Note: the PDK is modified. The flow below ran on IHP SG13G2 with a modified .lib file, in which the cells' delays, pin capacitances and power were randomly rescaled. The results are therefore not those of the original IHP SG13G2. The other PDK files (.lef, .gds, wire RC) are unchanged.

--- config.mk ---
export PLATFORM = ihp-sg13g2
export DESIGN_NAME = fifo_reader_flat
export DESIGN_NICKNAME = d
export VERILOG_FILES = /design/src/rtl/fifo_rd_pkg.sv /design/src/rtl/fifo_rd_if.sv /design/src/rtl/fifo_rd_skid.sv /design/src/rtl/fifo_reader.sv /design/src/flat_wrapper.sv
export SDC_FILE = /design/constraint.sdc
export NUM_CORES = 1
export LEC_CHECK = 0
export ABC_CLOCK_PERIOD_IN_PS = 6700
export CORE_ASPECT_RATIO = 1.5
export CORE_MARGIN = 20
export CORE_UTILIZATION = 40
export DETAILED_ROUTE_END_ITERATION = 10
export DONT_BUFFER_PORTS = 1
export LIB_FILES = /design/modified/sg13g2_stdcell_typ_1p20V_25C.lib
export PLACE_DENSITY_LB_ADDON = 0.2
export SKIP_CTS_REPAIR_TIMING = 1
export SLEW_MARGIN = 10
export SYNTH_ARGS = -nofsm -noshare
export SYNTH_HDL_FRONTEND = slang
export SYNTH_HIERARCHICAL = 1
export SYNTH_SLANG_ARGS = --single-unit
export TNS_END_PERCENT = 50
--- constraint.sdc ---
create_clock -name clk -period 6.7 [get_ports clk]
set_input_delay 1.675 -clock clk [delete_from_list [all_inputs] [get_ports clk]]
set_output_delay 1.675 -clock clk [all_outputs]
set_load 0.02 [all_outputs]
--- src/rtl/fifo_rd_pkg.sv ---
// Shared definitions for the FIFO read-side controller: control-bus codes,
// default widths and the internal operating-mode encoding.
package fifo_rd_pkg;

    localparam int DATA_WIDTH_DEF = 10;
    localparam int CNT_WIDTH_DEF  = 8;

    localparam logic [3:0] ST_RESET  = 4'b0001;
    localparam logic [3:0] ST_INIT   = 4'b0010;
    localparam logic [3:0] ST_IDLE   = 4'b0100;
    localparam logic [3:0] ST_ACTIVE = 4'b1000;

    localparam logic [1:0] SKID_DEPTH = 2'd2;

    // CLEAR and FLUSH both empty the pipeline; HOLD drains without popping.
    typedef enum logic [1:0] {
        MODE_CLEAR = 2'd0,
        MODE_FLUSH = 2'd1,
        MODE_HOLD  = 2'd2,
        MODE_RUN   = 2'd3
    } rd_mode_e;

endpackage

--- src/rtl/fifo_rd_if.sv ---
// FIFO read port plus downstream valid/ready stream of the read controller.
// The master side is the controller; the slave side is FIFO + consumer.
interface fifo_rd_if
    import fifo_rd_pkg::*;
#(
    parameter int DATA_WIDTH = DATA_WIDTH_DEF
) ();

    logic                  fifo_empty;
    logic [DATA_WIDTH-1:0] fifo_data_out;
    logic                  fifo_pop;
    logic [DATA_WIDTH-1:0] out_data;
    logic                  out_valid;
    logic                  out_ready;

    modport master (
        input  fifo_empty,
        input  fifo_data_out,
        input  out_ready,
        output fifo_pop,
        output out_data,
        output out_valid
    );

    modport slave (
        output fifo_empty,
        output fifo_data_out,
        output out_ready,
        input  fifo_pop,
        input  out_data,
        input  out_valid
    );

endinterface

--- src/rtl/fifo_rd_skid.sv ---
// Two-entry skid buffer: head register feeds the consumer, tail register
// absorbs the word that was already in flight when backpressure arrived.
module fifo_rd_skid
    import fifo_rd_pkg::*;
#(
    parameter int DATA_WIDTH = DATA_WIDTH_DEF
) (
    input  logic                  clk,
    input  logic                  reset,
    input  logic                  flush,
    input  logic                  wr_en,
    input  logic [DATA_WIDTH-1:0] wr_data,
    input  logic                  rd_en,
    output logic [1:0]            occ,
    output logic [DATA_WIDTH-1:0] head
);

    logic [DATA_WIDTH-1:0] head_r;
    logic [DATA_WIDTH-1:0] tail_r;
    logic [DATA_WIDTH-1:0] head_nxt_s;
    logic [DATA_WIDTH-1:0] tail_nxt_s;
    logic [1:0]            occ_r;
    logic [1:0]            occ_nxt_s;
    logic                  rd_s;

    // Next-state of the buffer for every write/read combination
    always_comb begin
        head_nxt_s = head_r;
        tail_nxt_s = tail_r;
        occ_nxt_s  = occ_r;
        rd_s       = rd_en && (occ_r != 2'd0);
        if (flush) begin
            head_nxt_s = '0;
            tail_nxt_s = '0;
            occ_nxt_s  = 2'd0;
        end else begin
            case ({wr_en, rd_s})
                2'b10: begin
                    if (occ_r == 2'd0) begin
                        head_nxt_s = wr_data;
                        occ_nxt_s  = 2'd1;
                    end else if (occ_r == 2'd1) begin
                        tail_nxt_s = wr_data;
                        occ_nxt_s  = 2'd2;
                    end else begin
                        // Full: the pop rule never lets a word arrive here.
                        occ_nxt_s = occ_r;
                    end
                end
                2'b01: begin
                    head_nxt_s = tail_r;
                    occ_nxt_s  = occ_r - 2'd1;
                end
                2'b11: begin
                    // Oldest word leaves; the arriving word lands behind whatever remains.
                    if (occ_r == 2'd1) begin
                        head_nxt_s = wr_data;
                    end else begin
                        head_nxt_s = tail_r;
                        tail_nxt_s = wr_data;
                    end
                    occ_nxt_s = occ_r;
                end
                default: begin
                    occ_nxt_s = occ_r;
                end
            endcase
        end
    end

    // Buffer storage and occupancy registers
    always_ff @(posedge clk) begin
        if (reset) begin
            head_r <= '0;
            tail_r <= '0;
            occ_r  <= 2'd0;
        end else begin
            head_r <= head_nxt_s;
            tail_r <= tail_nxt_s;
            occ_r  <= occ_nxt_s;
        end
    end

    assign occ  = occ_r;
    assign head = head_r;

endmodule

--- src/rtl/fifo_reader.sv ---
// Read-side controller for the data FIFO: pop/in-flight tracking, control-bus
// decode, delivered-word counter. FIFO_RD_PARITY_EN enables the even-parity check.
module fifo_reader
    import fifo_rd_pkg::*;
#(
    parameter int DATA_WIDTH = DATA_WIDTH_DEF,
    parameter int CNT_WIDTH  = CNT_WIDTH_DEF
) (
    input  logic                 clk,
    input  logic                 reset,
    input  logic [3:0]           state,
    fifo_rd_if.master            bus,
    output logic                 idle,
    output logic [CNT_WIDTH-1:0] pop_count,
    output logic                 parity_err
);

    rd_mode_e              mode_s;
    logic                  clear_s;
    logic                  run_s;
    logic                  valid_s;
    logic                  deq_s;
    logic                  capture_s;
    logic                  pop_s;
    logic                  inflight_r;
    logic [1:0]            occ_s;
    logic [2:0]            load_s;
    logic [DATA_WIDTH-1:0] head_s;
    logic [CNT_WIDTH-1:0]  count_r;

    // Decode the control bus; reset wins and unknown codes behave as IDLE
    always_comb begin
        mode_s = MODE_HOLD;
        if (reset) begin
            mode_s = MODE_CLEAR;
        end else begin
            case (state)
                ST_RESET:  mode_s = MODE_CLEAR;
                ST_INIT:   mode_s = MODE_FLUSH;
                ST_IDLE:   mode_s = MODE_HOLD;
                ST_ACTIVE: mode_s = MODE_RUN;
                default:   mode_s = MODE_HOLD;
            endcase
        end
    end

    assign clear_s   = (mode_s == MODE_CLEAR) || (mode_s == MODE_FLUSH);
    assign run_s     = (mode_s == MODE_RUN);
    assign valid_s   = (occ_s != 2'd0);
    assign deq_s     = valid_s && bus.out_ready;
    assign capture_s = inflight_r && !clear_s;
    // Words that will occupy the skid after this edge, excluding a new pop.
    assign load_s    = {1'b0, occ_s} + {2'b00, inflight_r} - {2'b00, deq_s};

    // Pop only while active, data is available and a slot is guaranteed
    always_comb begin
        pop_s = 1'b0;
        if (run_s && !bus.fifo_empty && (load_s < {1'b0, SKID_DEPTH})) begin
            pop_s = 1'b1;
        end else begin
            pop_s = 1'b0;
        end
    end

    // A pop sampled by the FIFO returns its word on the next edge
    always_ff @(posedge clk) begin
        if (clear_s) begin
            inflight_r <= 1'b0;
        end else begin
            inflight_r <= pop_s;
        end
    end

    fifo_rd_skid #(
        .DATA_WIDTH (DATA_WIDTH)
    ) u_skid (
        .clk     (clk),
        .reset   (reset),
        .flush   (clear_s),
        .wr_en   (capture_s),
        .wr_data (bus.fifo_data_out),
        .rd_en   (deq_s),
        .occ     (occ_s),
        .head    (head_s)
    );

    // Delivered-word counter, wraps naturally at its width
    always_ff @(posedge clk) begin
        if (clear_s) begin
            count_r <= '0;
        end else if (deq_s) begin
            count_r <= count_r + CNT_WIDTH'(1);
        end else begin
            count_r <= count_r;
        end
    end

`ifdef FIFO_RD_PARITY_EN
    logic parity_err_r;

    function automatic logic parity_bad(input logic [DATA_WIDTH-1:0] word);
        return ^word;
    endfunction

    // Sticky flag set on the edge a word with odd parity is captured
    always_ff @(posedge clk) begin
        if (clear_s) begin
            parity_err_r <= 1'b0;
        end else if (capture_s && parity_bad(bus.fifo_data_out)) begin
            parity_err_r <= 1'b1;
        end else begin
            parity_err_r <= parity_err_r;
        end
    end

    assign parity_err = parity_err_r;
`else
    assign parity_err = 1'b0;
`endif

    assign idle          = (occ_s == 2'd0) && !inflight_r && (bus.fifo_empty || !run_s);
    assign pop_count     = count_r;
    assign bus.fifo_pop  = pop_s;
    assign bus.out_valid = valid_s;
    assign bus.out_data  = head_s;

endmodule

--- src/flat_wrapper.sv ---
// flat-port wrapper written by rule: the top's interface ports become plain ports
module fifo_reader_flat import fifo_rd_pkg::*;
#(
    parameter int DATA_WIDTH = DATA_WIDTH_DEF,
    parameter int CNT_WIDTH  = CNT_WIDTH_DEF
)
  (clk, reset, state, idle, pop_count, parity_err, bus_fifo_empty, bus_fifo_data_out, bus_out_ready, bus_fifo_pop, bus_out_data, bus_out_valid);
  fifo_rd_if #(.DATA_WIDTH(DATA_WIDTH)) bus_i ();
  input  logic clk;
  input  logic reset;
  input  logic [3:0] state;
  output logic idle;
  output logic [CNT_WIDTH-1:0] pop_count;
  output logic parity_err;
  input wire logic [$bits(bus_i.fifo_empty)-1:0] bus_fifo_empty;
  input wire logic [$bits(bus_i.fifo_data_out)-1:0] bus_fifo_data_out;
  input wire logic [$bits(bus_i.out_ready)-1:0] bus_out_ready;
  output wire logic [$bits(bus_i.fifo_pop)-1:0] bus_fifo_pop;
  output wire logic [$bits(bus_i.out_data)-1:0] bus_out_data;
  output wire logic [$bits(bus_i.out_valid)-1:0] bus_out_valid;
  assign bus_i.fifo_empty = bus_fifo_empty;
  assign bus_i.fifo_data_out = bus_fifo_data_out;
  assign bus_i.out_ready = bus_out_ready;
  assign bus_fifo_pop = bus_i.fifo_pop;
  assign bus_out_data = bus_i.out_data;
  assign bus_out_valid = bus_i.out_valid;
  fifo_reader #(.DATA_WIDTH(DATA_WIDTH), .CNT_WIDTH(CNT_WIDTH)) u_core (.clk(clk), .reset(reset), .state(state), .bus(bus_i), .idle(idle), .pop_count(pop_count), .parity_err(parity_err));
endmodule
--- ihp-sg13g2_excerpts/config.mk ---
# From ihp-sg13g2/config.mk (excerpt)
# A value set with ?= is a default, which the design's own settings replace.
export DONT_USE_CELLS += \
sg13g2_lgcp_1 \
sg13g2_sighold \
sg13g2_slgcp_1 \
sg13g2_dfrbp_2
export CORE_MARGIN ?= 17.5
export PLACE_DENSITY ?= 0.65
export MIN_ROUTING_LAYER    ?= Metal2
export MAX_ROUTING_LAYER    ?= Metal5
--- ihp-sg13g2_excerpts/tech.lef ---
# From ihp-sg13g2/lef/sg13g2_tech.lef (excerpt)
LAYER Metal1
  TYPE ROUTING ;
  DIRECTION HORIZONTAL ;
  PITCH 0.42 ;
  WIDTH 0.16 ;
END Metal1
LAYER Metal2
  TYPE ROUTING ;
  DIRECTION VERTICAL ;
  PITCH 0.48 ;
  WIDTH 0.20 ;
END Metal2
LAYER Metal3
  TYPE ROUTING ;
  DIRECTION HORIZONTAL ;
  PITCH 0.42 ;
  WIDTH 0.20 ;
END Metal3
LAYER Metal4
  TYPE ROUTING ;
  DIRECTION VERTICAL ;
  PITCH 0.48 ;
  WIDTH 0.20 ;
END Metal4
LAYER Metal5
  TYPE ROUTING ;
  DIRECTION HORIZONTAL ;
  PITCH 0.42 ;
  WIDTH 0.20 ;
END Metal5
# From ihp-sg13g2/lef/sg13g2_stdcell.lef (excerpt)
SITE CoreSite
  CLASS CORE ;
  SIZE 0.48 BY 3.78 ;
END CoreSite
--- ihp-sg13g2_excerpts/setRC.tcl ---
# From ihp-sg13g2/setRC.tcl (excerpt)
# Resistance in kohm and capacitance in pF, per um of wire. Final timing uses extracted values instead.
set_layer_rc -layer Metal2 -resistance 2.53519E-03 -capacitance 1.69121E-04
set_layer_rc -layer Metal3 -resistance 1.54329E-03 -capacitance 1.82832E-04
set_layer_rc -layer Metal4 -resistance 6.31424E-04 -capacitance 1.66454E-04
set_layer_rc -layer Metal5 -resistance 6.84051E-04 -capacitance 8.57431E-05
set_wire_rc -signal -resistance 2.07259E-03 -capacitance 1.73072E-04
set_wire_rc -clock -resistance 2.48603E-03 -capacitance 1.44812E-04
--- ihp-sg13g2_excerpts/modified/cells.lib ---
/* Modified .lib (not the original IHP SG13G2 values) */
/* An excerpt, not the whole library; the values are the modified ones that the flow read. Cells:
   for some kinds of gate, the type with the most instances after synthesis (run 1). It also covers
   part of the worst setup path after synthesis (run 1). Some of that path's arcs have their delay
   table, with only the index points near the path's slews and loads. The other tables are samples,
   cut to their first index points. Everything else is left out. */
/* /design/modified/sg13g2_stdcell_typ_1p20V_25C.lib (modified) */
library (sg13g2_stdcell_typ_1p20V_25C) {
  delay_model : table_lookup;
  capacitive_load_unit (1,pf);
  leakage_power_unit : "1pW";
  time_unit : "1ns";
  voltage_unit : "1V";
  nom_voltage : 1.2;
  power_lut_template (POWER_7x7ds1) {
    variable_1 : input_transition_time;
    variable_2 : total_output_net_capacitance;
  }
  lu_table_template (TIMING_DELAY_7x7ds1) {
    variable_1 : input_net_transition;
    variable_2 : total_output_net_capacitance;
  }
  power_lut_template (passive_POWER_7x1ds1) {
    variable_1 : input_transition_time;
  }
  cell (sg13g2_a21oi_1) {
    area : 9.072;
    cell_leakage_power : 59.528;
    pin (Y) {
      direction : "output";
      function : "!((A1*A2)+B1)";
      timing () {
        related_pin : "A1";
        timing_sense : negative_unate;
        timing_type : combinational;
        cell_rise (TIMING_DELAY_7x7ds1) {
          index_1 ("0.0186, 0.0966");
          index_2 ("0.001, 0.0234, 0.039");
          values ( \
            "0.0816237, 0.310943, 0.467601", \
            "0.126407, 0.367422, 0.524817" \
          );
        }
      }
    }
    pin (A1) {
      direction : "input";
      capacitance : 0.00310434;
      rise_capacitance : 0.0030755;
      fall_capacitance : 0.00313318;
    }
    pin (A2) {
      direction : "input";
      capacitance : 0.00314097;
      rise_capacitance : 0.00318869;
      fall_capacitance : 0.00309325;
    }
    pin (B1) {
      direction : "input";
      capacitance : 0.00296464;
      rise_capacitance : 0.00303726;
      fall_capacitance : 0.00289202;
    }
  }
  cell (sg13g2_and2_1) {
    area : 9.072;
    cell_leakage_power : 59.1723;
    pin (X) {
      direction : "output";
      function : "(A*B)";
      timing () {
        related_pin : "A";
        timing_sense : positive_unate;
        timing_type : combinational;
        cell_rise (TIMING_DELAY_7x7ds1) {
          index_1 ("0.0186, 0.0966");
          index_2 ("0.001, 0.0234, 0.039");
          values ( \
            "0.0987833, 0.201272, 0.26639", \
            "0.146746, 0.250685, 0.315689" \
          );
        }
      }
    }
    pin (A) {
      direction : "input";
      capacitance : 0.00256799;
      rise_capacitance : 0.00256981;
      fall_capacitance : 0.00256615;
    }
    pin (B) {
      direction : "input";
      capacitance : 0.00256148;
      rise_capacitance : 0.00261539;
      fall_capacitance : 0.00250757;
    }
  }
  cell (sg13g2_buf_1) {
    area : 7.2576;
    cell_leakage_power : 73.9124;
    pin (X) {
      direction : "output";
      function : "A";
      timing () {
        related_pin : "A";
        timing_sense : positive_unate;
        timing_type : combinational;
        cell_rise (TIMING_DELAY_7x7ds1) {
          index_1 ("0.0186, 0.0966, 0.174");
          index_2 ("0.001, 0.0234");
          values ( \
            "0.0616291, 0.142991", \
            "0.102888, 0.185043", \
            "0.128697, 0.211766" \
          );
        }
      }
    }
    pin (A) {
      direction : "input";
      capacitance : 0.002535;
      rise_capacitance : 0.00256786;
      fall_capacitance : 0.00250214;
    }
  }
  cell (sg13g2_dfrbpq_1) {
    area : 48.9888;
    cell_leakage_power : 209.312;
    pin (Q) {
      direction : "output";
      function : "IQ";
      timing () {
        related_pin : "CLK";
        timing_sense : non_unate;
        timing_type : rising_edge;
        cell_rise (TIMING_DELAY_7x7ds1) {
          index_1 ("0.0186, 0.0966");
          index_2 ("0.001, 0.0234");
          values ( \
            "0.178196, 0.252574", \
            "0.221027, 0.29606" \
          );
        }
      }
    }
    pin (CLK) {
      direction : "input";
      capacitance : 0.00268659;
      rise_capacitance : 0.00288027;
      fall_capacitance : 0.00246063;
      internal_power () {
        rise_power (passive_POWER_7x1ds1) {
          index_1 ("0.0186, 0.0966");
          values ( \
            "0.017233, 0.0166304" \
          );
        }
      }
    }
    pin (D) {
      direction : "input";
      capacitance : 0.00137703;
      rise_capacitance : 0.00136724;
      fall_capacitance : 0.00138683;
    }
    pin (RESET_B) {
      direction : "input";
      capacitance : 0.00493406;
      rise_capacitance : 0.00494369;
      fall_capacitance : 0.00492603;
    }
    ff (IQ,IQN) {
      clear : "RESET_B'";
      clocked_on : "CLK";
      next_state : "D";
    }
  }
  cell (sg13g2_inv_1) {
    area : 5.4432;
    cell_leakage_power : 38.432;
    pin (Y) {
      direction : "output";
      function : "!(A)";
      timing () {
        related_pin : "A";
        timing_sense : negative_unate;
        timing_type : combinational;
        cell_rise (TIMING_DELAY_7x7ds1) {
          index_1 ("0.0186, 0.0966");
          index_2 ("0.001, 0.0234");
          values ( \
            "0.0285849, 0.118007", \
            "0.0553684, 0.177057" \
          );
        }
      }
    }
    pin (A) {
      direction : "input";
      capacitance : 0.00275275;
      rise_capacitance : 0.00280243;
      fall_capacitance : 0.00270308;
    }
  }
  cell (sg13g2_mux2_1) {
    area : 18.144;
    cell_leakage_power : 145.34;
    pin (X) {
      direction : "output";
      function : "(!S*A0)+(S*A1)";
      timing () {
        related_pin : "A0";
        timing_sense : positive_unate;
        timing_type : combinational;
        cell_rise (TIMING_DELAY_7x7ds1) {
          index_1 ("0.0186, 0.0966");
          index_2 ("0.001, 0.0234");
          values ( \
            "0.087094, 0.164946", \
            "0.126244, 0.204463" \
          );
        }
      }
      internal_power () {
        related_pin : "S";
        rise_power (POWER_7x7ds1) {
          index_1 ("0.0186, 0.0966, 0.174");
          index_2 ("0.001, 0.0234");
          values ( \
            "0.0118906, 0.0123892", \
            "0.0117709, 0.0122442", \
            "0.01173, 0.0121106" \
          );
        }
      }
    }
    pin (A0) {
      direction : "input";
      capacitance : 0.00347569;
      rise_capacitance : 0.00352876;
      fall_capacitance : 0.0034226;
    }
    pin (A1) {
      direction : "input";
      capacitance : 0.00360576;
      rise_capacitance : 0.00365862;
      fall_capacitance : 0.0035529;
    }
    pin (S) {
      direction : "input";
      capacitance : 0.00631289;
      rise_capacitance : 0.00637074;
      fall_capacitance : 0.00625504;
    }
  }
  cell (sg13g2_nand2b_1) {
    area : 9.072;
    cell_leakage_power : 59.1643;
    pin (Y) {
      direction : "output";
      function : "!(!A_N*B)";
    }
    pin (A_N) {
      direction : "input";
      capacitance : 0.0022646;
      rise_capacitance : 0.00229482;
      fall_capacitance : 0.00223438;
    }
    pin (B) {
      direction : "input";
      capacitance : 0.00305562;
      rise_capacitance : 0.00317515;
      fall_capacitance : 0.00293611;
    }
  }
  cell (sg13g2_nand3b_1) {
    area : 12.7008;
    pin (Y) {
      direction : "output";
      function : "!(!A_N*B*C)";
      timing () {
        related_pin : "C";
        timing_sense : negative_unate;
        timing_type : combinational;
        cell_fall (TIMING_DELAY_7x7ds1) {
          index_1 ("0.174, 0.3294");
          index_2 ("0.001, 0.0234, 0.039");
          values ( \
            "0.156972, 0.389663, 0.535863", \
            "0.192888, 0.458728, 0.613228" \
          );
        }
      }
    }
    pin (A_N) {
      direction : "input";
      capacitance : 0.00224479;
      rise_capacitance : 0.00227505;
      fall_capacitance : 0.00221452;
    }
    pin (B) {
      direction : "input";
      capacitance : 0.00300282;
      rise_capacitance : 0.00310958;
      fall_capacitance : 0.00289605;
    }
    pin (C) {
      direction : "input";
      capacitance : 0.00301974;
      rise_capacitance : 0.00314226;
      fall_capacitance : 0.00289722;
    }
  }
  cell (sg13g2_nor2_1) {
    area : 7.2576;
    cell_leakage_power : 48.0956;
    pin (Y) {
      direction : "output";
      function : "!(A+B)";
      timing () {
        related_pin : "A";
        timing_sense : negative_unate;
        timing_type : combinational;
        cell_rise (TIMING_DELAY_7x7ds1) {
          index_1 ("0.0966, 0.174");
          index_2 ("0.001, 0.0234, 0.039");
          values ( \
            "0.102353, 0.318302, 0.458829", \
            "0.12241, 0.360666, 0.502985" \
          );
        }
      }
      internal_power () {
        related_pin : "B";
        rise_power (POWER_7x7ds1) {
          index_1 ("0.0186, 0.0966, 0.174");
          index_2 ("0.001, 0.0234");
          values ( \
            "0.00386465, 0.0045875", \
            "0.00372033, 0.00414927", \
            "0.00398693, 0.004111" \
          );
        }
      }
    }
    pin (A) {
      direction : "input";
      capacitance : 0.00297987;
      rise_capacitance : 0.00295194;
      fall_capacitance : 0.0030078;
    }
    pin (B) {
      direction : "input";
      capacitance : 0.00286068;
      rise_capacitance : 0.00293291;
      fall_capacitance : 0.00278843;
    }
  }
  cell (sg13g2_nor4_1) {
    area : 10.8864;
    pin (Y) {
      direction : "output";
      function : "!(A+B+C+D)";
      timing () {
        related_pin : "A";
        timing_sense : negative_unate;
        timing_type : combinational;
        cell_rise (TIMING_DELAY_7x7ds1) {
          index_1 ("0.0186, 0.0966");
          index_2 ("0.001, 0.0234");
          values ( \
            "0.180757, 0.596859", \
            "0.220211, 0.63753" \
          );
        }
      }
    }
    pin (A) {
      direction : "input";
      capacitance : 0.00292701;
      rise_capacitance : 0.00289335;
      fall_capacitance : 0.00296067;
    }
    pin (B) {
      direction : "input";
      capacitance : 0.00294294;
      rise_capacitance : 0.00293399;
      fall_capacitance : 0.00295188;
    }
    pin (C) {
      direction : "input";
      capacitance : 0.00291288;
      rise_capacitance : 0.00292645;
      fall_capacitance : 0.00289931;
    }
    pin (D) {
      direction : "input";
      capacitance : 0.00277594;
      rise_capacitance : 0.00286597;
      fall_capacitance : 0.00268592;
    }
  }
  cell (sg13g2_o21ai_1) {
    area : 9.072;
    cell_leakage_power : 110.177;
    pin (Y) {
      direction : "output";
      function : "!((A1+A2)*B1)";
      timing () {
        related_pin : "A1";
        timing_sense : negative_unate;
        timing_type : combinational;
        cell_rise (TIMING_DELAY_7x7ds1) {
          index_1 ("0.0186, 0.0966");
          index_2 ("0.001, 0.0234, 0.039");
          values ( \
            "0.0888992, 0.297424, 0.440209", \
            "0.126813, 0.340523, 0.483684" \
          );
        }
      }
    }
    pin (A1) {
      direction : "input";
      capacitance : 0.00333783;
      rise_capacitance : 0.00342954;
      fall_capacitance : 0.00324613;
    }
    pin (A2) {
      direction : "input";
      capacitance : 0.00330719;
      rise_capacitance : 0.00349226;
      fall_capacitance : 0.00312212;
    }
    pin (B1) {
      direction : "input";
      capacitance : 0.00317753;
      rise_capacitance : 0.00326662;
      fall_capacitance : 0.00308844;
    }
  }
  cell (sg13g2_or2_1) {
    area : 9.072;
    cell_leakage_power : 59.7454;
    pin (X) {
      direction : "output";
      function : "(A+B)";
      timing () {
        related_pin : "A";
        timing_sense : positive_unate;
        timing_type : combinational;
        cell_rise (TIMING_DELAY_7x7ds1) {
          index_1 ("0.0186, 0.0966");
          index_2 ("0.001, 0.0234");
          values ( \
            "0.0890594, 0.193299", \
            "0.147778, 0.252844" \
          );
        }
      }
    }
    pin (A) {
      direction : "input";
      capacitance : 0.00338219;
      rise_capacitance : 0.00336924;
      fall_capacitance : 0.00339512;
    }
    pin (B) {
      direction : "input";
      capacitance : 0.00314705;
      rise_capacitance : 0.00321808;
      fall_capacitance : 0.00307602;
    }
  }
  cell (sg13g2_tiehi) {
    area : 7.2576;
    cell_leakage_power : 44.1302;
    pin (L_HI) {
      direction : "output";
      function : "1";
    }
  }
  cell (sg13g2_xnor2_1) {
    area : 14.5152;
    cell_leakage_power : 112.965;
    pin (Y) {
      direction : "output";
      function : "!(A^B)";
      timing () {
        related_pin : "A";
        timing_sense : non_unate;
        timing_type : combinational;
        cell_rise (TIMING_DELAY_7x7ds1) {
          index_1 ("0.0186, 0.0966");
          index_2 ("0.001, 0.0234, 0.039");
          values ( \
            "0.0810502, 0.277758, 0.411757", \
            "0.122087, 0.325689, 0.46023" \
          );
        }
      }
    }
    pin (A) {
      direction : "input";
      capacitance : 0.00685858;
      rise_capacitance : 0.00689908;
      fall_capacitance : 0.00681809;
    }
    pin (B) {
      direction : "input";
      capacitance : 0.00620774;
      rise_capacitance : 0.00623372;
      fall_capacitance : 0.00618175;
    }
  }
}
(results with the modified .lib)
==> Yosys cells after proc, flatten, opt, wreduce, memory -nomap -nowiden <==
Index checks and enable logic that the tools add are counted.
{ "word_totals": {"regBits": 31, "in_bits": 18, "output_inout_bits": 22, "wordCells": 58} }
{ "classes": {"addsub": 4, "n_lt_le_gt_ge": 1, "n_eq_ne": 13, "mux": 12, "n_reduce_logical": 23} }
{ "op_table": {"columns": ["cell", "count"], "rows": [
  ["$mux W10", 4],
  ["$pmux W10 S3", 1],
  ["$pmux W10 S2", 1],
  ["$add A8 B1 Y8 const B", 1],
  ["$logic_and A1 B1 Y1", 7],
  ["$eq A2 B1 Y1 const B", 3],
  ["$eq A2 B2 Y1 const B", 3],
  ["$mux W2", 3],
  ["$pmux W2 S3", 1],
  ["$reduce_bool A2 Y1", 3],
  ["$eq A4 B1 Y1 const B", 1],
  ["$eq A4 B2 Y1 const B", 1],
  ["$eq A4 B4 Y1 const B", 1],
  ["$logic_not A1 Y1", 4],
  ["$logic_not A2 Y1", 2],
  ["$ne A2 B2 Y1 const B", 2],
  ["$pmux W2 S2", 1],
  ["$reduce_and A2 Y1", 2],
  ["$add A2 B1 Y3", 1],
  ["$lt A3 B2 Y1 const B", 1],
  ["$ne A3 B2 Y1 const B", 1],
  ["$reduce_and A3 Y1", 1],
  ["$reduce_bool A3 Y1", 1],
  ["$sub A3 B1 Y3", 1],
  ["other kinds (5)", 6]
]} }

==> Longest topological paths before layout <==
Gate-level depths: netlist (run 1).
{ "logic_depth": {"word_depth": 10, "ltp_mapped": 10, "depth_no_buf": 7} }

==> Hierarchy <==
The synthesis (run 1) kept the hierarchy.
{ "modules_own_cells": {"columns": ["module", "n_inst", "cells_each", "area_each_um2", "seq_area_each_um2"], "rows": [
  ["fifo_rd_skid", 1, 160, 2543.7, 1077.8],
  ["fifo_reader", 1, 58, 923.5, 440.9]
]} }

==> Least setup slack after synthesis (run 1) <==
OpenSTA, ideal clock, no wires.
{ "synth_timing": {"path_kind": "in2out", "startpoint": "input state[1]", "endpoint": "output bus_fifo_pop", "arrival_time_ns": 2.444, "t_required_ns": 5.025, "slack_ns": 2.581, "cell_stages": 3, "n_path_buf": 0, "path_cell_list": "nor4_1 nand3b_1 nor2_1"} }
{ "synth_via": {"elab_chain_cells": 7, "word_cells_on_any_way": 9, "cone_classes": "eq/ne (4); mux (3); reduce/logical (2)"} }
{ "synth_rtl": {"columns": ["item", "line", "source"], "rows": [
  ["from (decl)", "flat_wrapper.sv:11", "input logic [3:0] state;"],
  ["$eq A4 B4 Y1, or another cell as far along", "fifo_reader.sv:37", "case (state)"],
  ["$pmux W2 S3 (*)", "fifo_reader.sv:37", null],
  ["$mux W2 (*)", "fifo_reader.sv:34", "if (reset) begin"],
  ["$eq A2 B2 Y1 (*)", "fifo_reader.sv:48", "assign run_s = (mode_s == MODE_RUN);"],
  ["$logic_and A1 B1 Y1 (*) (2 in series)", "fifo_reader.sv:58", "if (run_s && !bus.fifo_empty && (load_s < {1'b0, SKID_DEPTH})) begin"],
  ["$mux W1 (*)", "fifo_reader.sv:58", null],
  ["to (decl)", "flat_wrapper.sv:18", "output wire logic [$bits(bus_i.fifo_pop)-1:0] bus_fifo_pop;"]
]} }
Every way passes the cells marked *; elsewhere a longest branch is shown, timed or not.

==> Worst setup path in the final report (run 1) <==
Same ends and word-level chain as after synthesis.

==> Use of the excerpt's cells after synthesis (run 1) <==
{ "synth_cell_usage": {"columns": ["cell", "count", "total_area_um2"], "rows": [
  ["nor2_1", 33, 239.5],
  ["dfrbpq_1", 31, 1518.7],
  ["and2_1", 23, 208.7],
  ["mux2_1", 20, 362.9],
  ["nand2b_1", 15, 136.1],
  ["a21oi_1", 14, 127.0],
  ["nor4_1", 11, 119.8],
  ["buf_1", 6, 43.5],
  ["inv_1", 6, 32.7],
  ["xnor2_1", 5, 72.6],
  ["o21ai_1", 5, 45.4],
  ["or2_1", 3, 27.2],
  ["tiehi", 2, 14.5],
  ["nand3b_1", 1, 12.7],
  ["other types (13)", 43, 506.1],
  ["all cells", 218, 3467.2]
]} }

==> Worst setup path after synthesis (run 1), arc by arc <==
OpenSTA, ideal clock, no wires.
{ "synth_path_start": {"path_kind": "in2out", "port_arrival_ns": 1.6750} }
{ "synth_arcs": {"columns": ["cell", "arc", "edge_in_out", "in_slew_ns", "load_pF", "arc_delay_ns", "out_arrival_ns"], "rows": [
  ["nor4_1", "A to Y", "fall to rise", 0.0000, 0.0031, 0.2111, 1.8861],
  ["nand3b_1", "C to Y", "rise to fall", 0.1796, 0.0086, 0.2374, 2.1236],
  ["nor2_1", "A to Y", "fall to rise", 0.1657, 0.0200, 0.3203, 2.4439]
]} }
{ "synth_path_end": {"arrival_time_ns": 2.4439, "t_required_ns": 5.0250, "slack_ns": 2.5811} }

(results with the modified .lib)
==> results of run 1 <==
power breakdown:
part | internal, mW | switching (mW)
clock | 0.0703 | 0.0452
sequential | 0.389 | 0.000204
combinational | 0.00353 | 0.00620
total | 0.463 | 0.0516
layer usage:
layer	routed length, um	GRT usage	vias up
Metal1	-	-	808
Metal2	3659	0.1438	631
Metal3	2502	0.07179	18
Metal4	60	0	0
Metal5	0	0	-
logic make-up (layout without fill, tap and decap cells):
| family | after synthesis | in the layout | synth area share |
|---|---|---|---|
| flops | 31 | 31 | 0.4380 |
| simple gates | 113 | 113 | 0.2946 |
| other cells | 3 | 32 | 0.006280 |
| buf+inv | 21 | 34 | 0.06280 |
| mux | 20 | 20 | 0.1047 |
| compound gates | 21 | 21 | 0.05597 |
| xor+xnor | 9 | 9 | 0.03768 |
area by class of cell:
class,count,area share
repair buffers,18,0.03475
multi-input cells,163,0.4546
tie cells,32,0.06178
inverters,6,0.008687
clock buffers,9,0.03475
flip-flops and latches,31,0.4040
clock inverters,1,0.001448
Yosys cell counts:
cell type,number,share of area
sg13g2_tielo,1,0.0021
sg13g2_nor2b_2,1,0.0037
sg13g2_nor4_1,11,0.035
sg13g2_buf_1,6,0.013
sg13g2_or2_1,3,0.0078
sg13g2_nand3_1,2,0.0052
sg13g2_tiehi,2,0.0042
sg13g2_nor3_1,13,0.034
sg13g2_dfrbpq_1,31,0.44
sg13g2_nor2_1,33,0.069
sg13g2_mux2_1,20,0.10
sg13g2_nor4_2,2,0.013
sg13g2_and2_1,23,0.060
sg13g2_buf_2,3,0.0078
sg13g2_nand2_1,1,0.0021
sg13g2_buf_8,3,0.020
sg13g2_nand4_1,3,0.0094
sg13g2_nand2b_1,15,0.039
sg13g2_a22oi_1,2,0.0063
sg13g2_buf_4,3,0.013
sg13g2_nor2b_1,5,0.013
sg13g2_inv_1,6,0.0094
sg13g2_a21oi_1,14,0.037
sg13g2_xnor2_1,5,0.021
sg13g2_o21ai_1,5,0.013
sg13g2_nand3b_1,1,0.0037
sg13g2_xor2_1,4,0.017
sequential cells by signal, indices dropped and copies added (netlist names):
signal                cells
u_core/u_skid/head       10
u_core/inflight_r         1
u_core/pop_count          8
u_core/u_skid/occ         2
u_core/u_skid/tail_r     10
worst max-delay path, delay by kind of cell:
family	cells	cell delay (ns)
and+or+nand+nor	3	0.87
through the flow:
| stage | cells | setup slack, ns |
|---|---|---|
| after floorplan | 247 | 2.581 |
| after global placement | 250 | 2.459 |
| after detailed placement | 250 | 2.457 |
| after CTS | 260 | 2.457 |
| after global routing | 260 | 2.376 |
| final | 260 | 2.480 |
path summary, 6_finish.rpt:
path,cells past startpoint,from,to,slack [ns]
worst max register to register,7,u_core/u_skid/occ[0]$_SDFFE_PP0P_,u_core/u_skid/tail_r[7]$_SDFFE_PP0P_,4.02
worst min-delay path,2,u_core/u_skid/tail_r[5]$_SDFFE_PP0P_,u_core/u_skid/tail_r[5]$_SDFFE_PP0P_,0.47
worst min register to register,2,u_core/u_skid/tail_r[5]$_SDFFE_PP0P_,u_core/u_skid/tail_r[5]$_SDFFE_PP0P_,0.47
worst max-delay path,3,state[1],bus_fifo_pop,2.48
==> results.txt, run 1 <==
The worst setup path is launched from a primary input. The final period utilization is 0.6299. Cell chosen for the clock root: sg13g2_buf_4. The sequential fraction of the synthesis area came out at 0.4380.

Relative to the synthesized area, the layout overhead comes to 8.425%. After the last flow step, the layout net total stands at 279. The final hold violation count came out at 0. Summing all placed instances gives a cell area of 3623 um^2. The final setup skew is 0.006094 ns, and the level count of the clock H-tree is 3. The core occupancy in the finished layout was 0.4522. The number of instances in the synthesized netlist came out at 218. The flow ran to the end, and the final reports show no timing, DRC or antenna violations.

The kind of end point of the critical path is an output pin. The worst endpoint data arrival time is 2.55 ns. TritonCTS created 9 clock buffers.

Input and output buffers added on the ports amount to 0. The critical path start-end classification is in2out. Number of antenna violations at the first check in global routing: 0. The achievable clock frequency is 0.2370 GHz.

Synthesis instantiated 27 different standard cells from the library. The logs give 0.7978 for the normalized max-slew margin and 4.809 mm for the detailed placement HPWL. 40 I/O pins were placed. Dividing the synthesized area by the synthesized cell count gives 15.91 um^2. The logs give 0.5309 for the final estimated routing congestion in global placement and 0.05146 for the total routing usage reported by global routing. Dividing the detail-routed wire length by the instance count gives 23.93 um.

The most common library cell in the layout ignoring fill and taps was sg13g2_nor2_1. The fraction of layout instances using a drive strength above 1 was 0.04615; the global-route wire length before repair was 9.907 mm. Setup violations remaining at the end of the flow were counted as 0. Summed over all failing endpoints, the final setup total negative slack is 0 ns. The final hold slack is 0.4715 ns, and the power per unit of standard cell area is 137.0 nW/um^2. Traced cell by cell, the critical path runs through nor4_1 -> nand3b_1 -> nor2_1.

The tools report the initial cell density of the core as 0.4171. The height of the die was 154.0 um; the count of nets left with antenna violations after detail routing was 0. The number of global-route vias before repair is 1517. After detailed routing, the number of vias per cell comes to 5.604.

In this run the deepest clock path goes through 2 buffers. The tools report the area taken by multi-input logic gates as 1709 um^2. The detailed-route wire length was 6.222 mm. The required time of the critical path is 5.03 ns. Across the whole layout, storage elements account for 1519 um^2.

In the layout the commonest cells are sg13g2_nor2_1, sg13g2_dfrbpq_1, sg13g2_tiehi, sg13g2_and2_1, sg13g2_mux2_1. The worst-margin pin slew was 0.5071 ns. The first detailed-routing pass ran for 4 iterations. The logs give 3467 um^2 for the combined area of all synthesized cells and 0 for the overall overflow remaining after global route. In this run, the number of DRC markers left after iteration 0 of detailed routing was 78. The tools report the number of diodes added for antenna fixing as 0.

Counting every sink on the clock net gives 31. Entering global routing, the biggest net connects 9 pins. In this run the core area contains 29 standard-cell rows. The number of storage elements in the synthesis netlist came out at 31.

Summed over all cells, the static leakage comes to 212.2 nW. Counting the fill cells in the layout gives 530. After detailed routing, the number of remaining DRC violations is 0. In this run the worst hold path is classified as reg2reg. The CTS clock-pin slew for the worst setup and hold paths works out to 0.05 ns. The tools report the post-route cell area as 3759 um^2.

The worst ir drop on vdd was 0.6907 mV. The number of max-cap violations is 0. Total power for the finished layout comes to 0.5149 mW. The Yosys step of the flow raised 5 warnings. For this floorplan the total number of well-tap instances is 0. Of all nets on the critical path, the largest fanout is 3. The tools report the max-fanout violation count as 0. The critical-path cell with the highest stage delay was sg13g2_nor2_1. The detailed router placed 1457 vias in this run. The floorplan step set the die width to 116.0 um. TritonCTS built the clock tree. The delay of the slowest cell on the worst path is 0.37 ns, and the clock period minus worst slack is 4.220 ns.

The run gives 8314 um^2 as the placeable core area. For the worst-skew pair, the clock arrives at the later sink with an insertion delay of 0.30 ns. The tools report the area enclosed by the die boundary as 17870 um^2. The final count of pins violating max slew was 0.

Setup repair after global routing left no endpoint under its margin.
Note: power is estimated with default switching activity, not from simulation.
==> run 2, diff against run 1 <==
Settings changed: ABC_CLOCK_PERIOD_IN_PS 6700 to 3500.
Clock period 6.7 ns to 3.5 ns, I/O delays scaled along.
(results with the modified .lib)
==> results.txt, run 2 (same netlist as run 1, synthesis figures left out) <==
For the final database, setup skew stands at 0.002519 ns. For the worst setup path, the data required time is 2.62 ns. The final period utilization is 0.7601, and the height of the die is 154.0 um. The worst path in the final design needs a cycle of 2.661 ns, including I/O delays and setup. The kind of launch point of the worst setup path was a primary input.

The level count of the clock H-tree was 3; the TritonCTS buffer count was 9. The overall power after layout is 0.9843 mW, and the worst endpoint data arrival time is 1.79 ns. Setup repair after global routing left no endpoint under its margin.

The run finished with clean final reports. For this block, the initial DRC count from the detailed router was 83. The worst-case clock buffer depth was 2. The logs give 0 for the number of diodes added for antenna fixing and 0 for the number of antenna violations at the first check in global routing. The first detailed-routing pass took 4 iterations.

For the max-fanout violation count, the log shows 0. The overall overflow remaining after global route came out at 0. TritonCTS built the clock tree. For the normalized max-slew margin, the log shows 0.8129. The peak fanout along the critical path was 3; the final hold slack was 0.4705 ns.

The area added between synthesis and finish was 8.896%. The logs give 0.05300 for the total routing usage reported by global routing and 10.16 mm for the global-route wire length before repair. At the end of routability-driven placement, the weighted congestion stood at 0.5367.

After detailed routing, the average wire length per cell comes to 24.19 um. Entering global routing, the biggest net connects 9 pins. Static timing analysis puts the maximum clock frequency at 0.3759 GHz. The die covers 17870 um^2. The number of global-route vias before repair came out at 1553. The die width was 116.0 um; the number of standard-cell rows in the floorplan was 29. STA classifies the critical path endpoint as an output pin.

The number of sinks handled by clock tree synthesis is 31. The DRC violations left is 0, and the total vias in the final route is 1455. Using the TritonRoute via totals, the vias-per-cell ratio works out to 5.553. In the final layout, flip-flops and latches occupy 1519 um^2. The detailed-route wire length is 6.337 mm, and the number of max-cap violations is 0. The final hold violation count was 0. The logs give 0.29 ns for the worst-skew pair later-pin latency and 3776 um^2 for the post-route cell area.

The placeable core area came out at 8314 um^2. The top cell types in the final layout, fill and taps aside, are sg13g2_nor2_1, sg13g2_dfrbpq_1, sg13g2_tiehi, sg13g2_and2_1, sg13g2_mux2_1. The tools report the number of nets at the end of the flow as 281. The worst ir drop on vdd came out at 1.354 mV. Buffers placed on the I/O ports in this run total 0. The sum of negative setup slack is 0 ns.

The run gives 0.4171 as the initial cell density of the core. Cell chosen for the clock root: sg13g2_buf_4. The type of the tightest min-delay check is reg2reg. The fraction of layout instances using a drive strength above 1 was 0.04962; the worst-margin pin slew was 0.4691 ns. Tap cell count: 0. For the placement-stage cell area, the log shows 3640 um^2. By startpoint and endpoint, the worst setup path is classified as in2out. The tools report the final number of setup-violating endpoints as 0. The HPWL after detailed placement is 4.879 mm. In this run the register-to-register setup slack is 1.15 ns. Area taken by multi-input logic gates: 1709 um^2. The power per unit of standard cell area is 260.7 nW/um^2, and the final count of pins violating max slew is 0.

CTS clock-pin slew for the worst setup and hold paths: 0.04 ns. The worst reg-to-reg path cell count is 6. The count of nets left with antenna violations after detail routing came out at 0.

The worst hold path was traced through 2 stages. The top-level port count was 40. The library cell used most frequently in the layout, excluding fill and tap cells, is sg13g2_nor2_1. After filler insertion, the fill cell instance count of the layout stands at 518. The run gives 213.0 nW as the static leakage.
[run 2: final timing paths]
check                                             from                              endpoint
setup reg to reg     u_core/u_skid/occ[1]$_SDFFE_PP0P_  u_core/u_skid/tail_r[2]$_SDFFE_PP0P_
hold / removal    u_core/u_skid/tail_r[7]$_SDFFE_PP0P_  u_core/u_skid/tail_r[7]$_SDFFE_PP0P_
hold reg to reg   u_core/u_skid/tail_r[7]$_SDFFE_PP0P_  u_core/u_skid/tail_r[7]$_SDFFE_PP0P_
setup / recovery                              state[1]                          bus_fifo_pop
[run 2: power by group]
group,internal [mW],switching (mW)
Sequential,0.745,0.000401
Combinational,0.00679,0.0123
Clock,0.135,0.0848
Total,0.887,0.0975
[run 2: routing by layer]
layer	track usage	wire (um)	vias to the layer above
Metal4	0.0002688	73	0
Metal1	-	-	815
Metal5	0	0	-
Metal2	0.1492	3757	624
Metal3	0.07298	2505	16
[run 2: critical path: stages]
cell and delay [ns]:
sg13g2_nor4_1 0.23, sg13g2_nand3b_1 0.30, sg13g2_nor2_1 0.38
[run 2: stage by stage]
step	util	instances	worst slack, ns
floorplan	-	247	0.9457
global placement	0.4378	252	0.7221
detailed placement	0.4378	252	0.6807
CTS	0.4542	262	0.8218
global route	0.4542	262	0.6882
finish	0.4542	262	0.8395
[run 2: area by class of cell]
type / count / share of cell area
Multi-Input combinational cell: 163 / 0.4527
Sequential cell: 31 / 0.4022
Tie cell: 32 / 0.06151
Timing Repair Buffer: 20 / 0.03892
Clock buffer: 9 / 0.03460
Inverter: 6 / 0.008650
Clock inverter: 1 / 0.001442
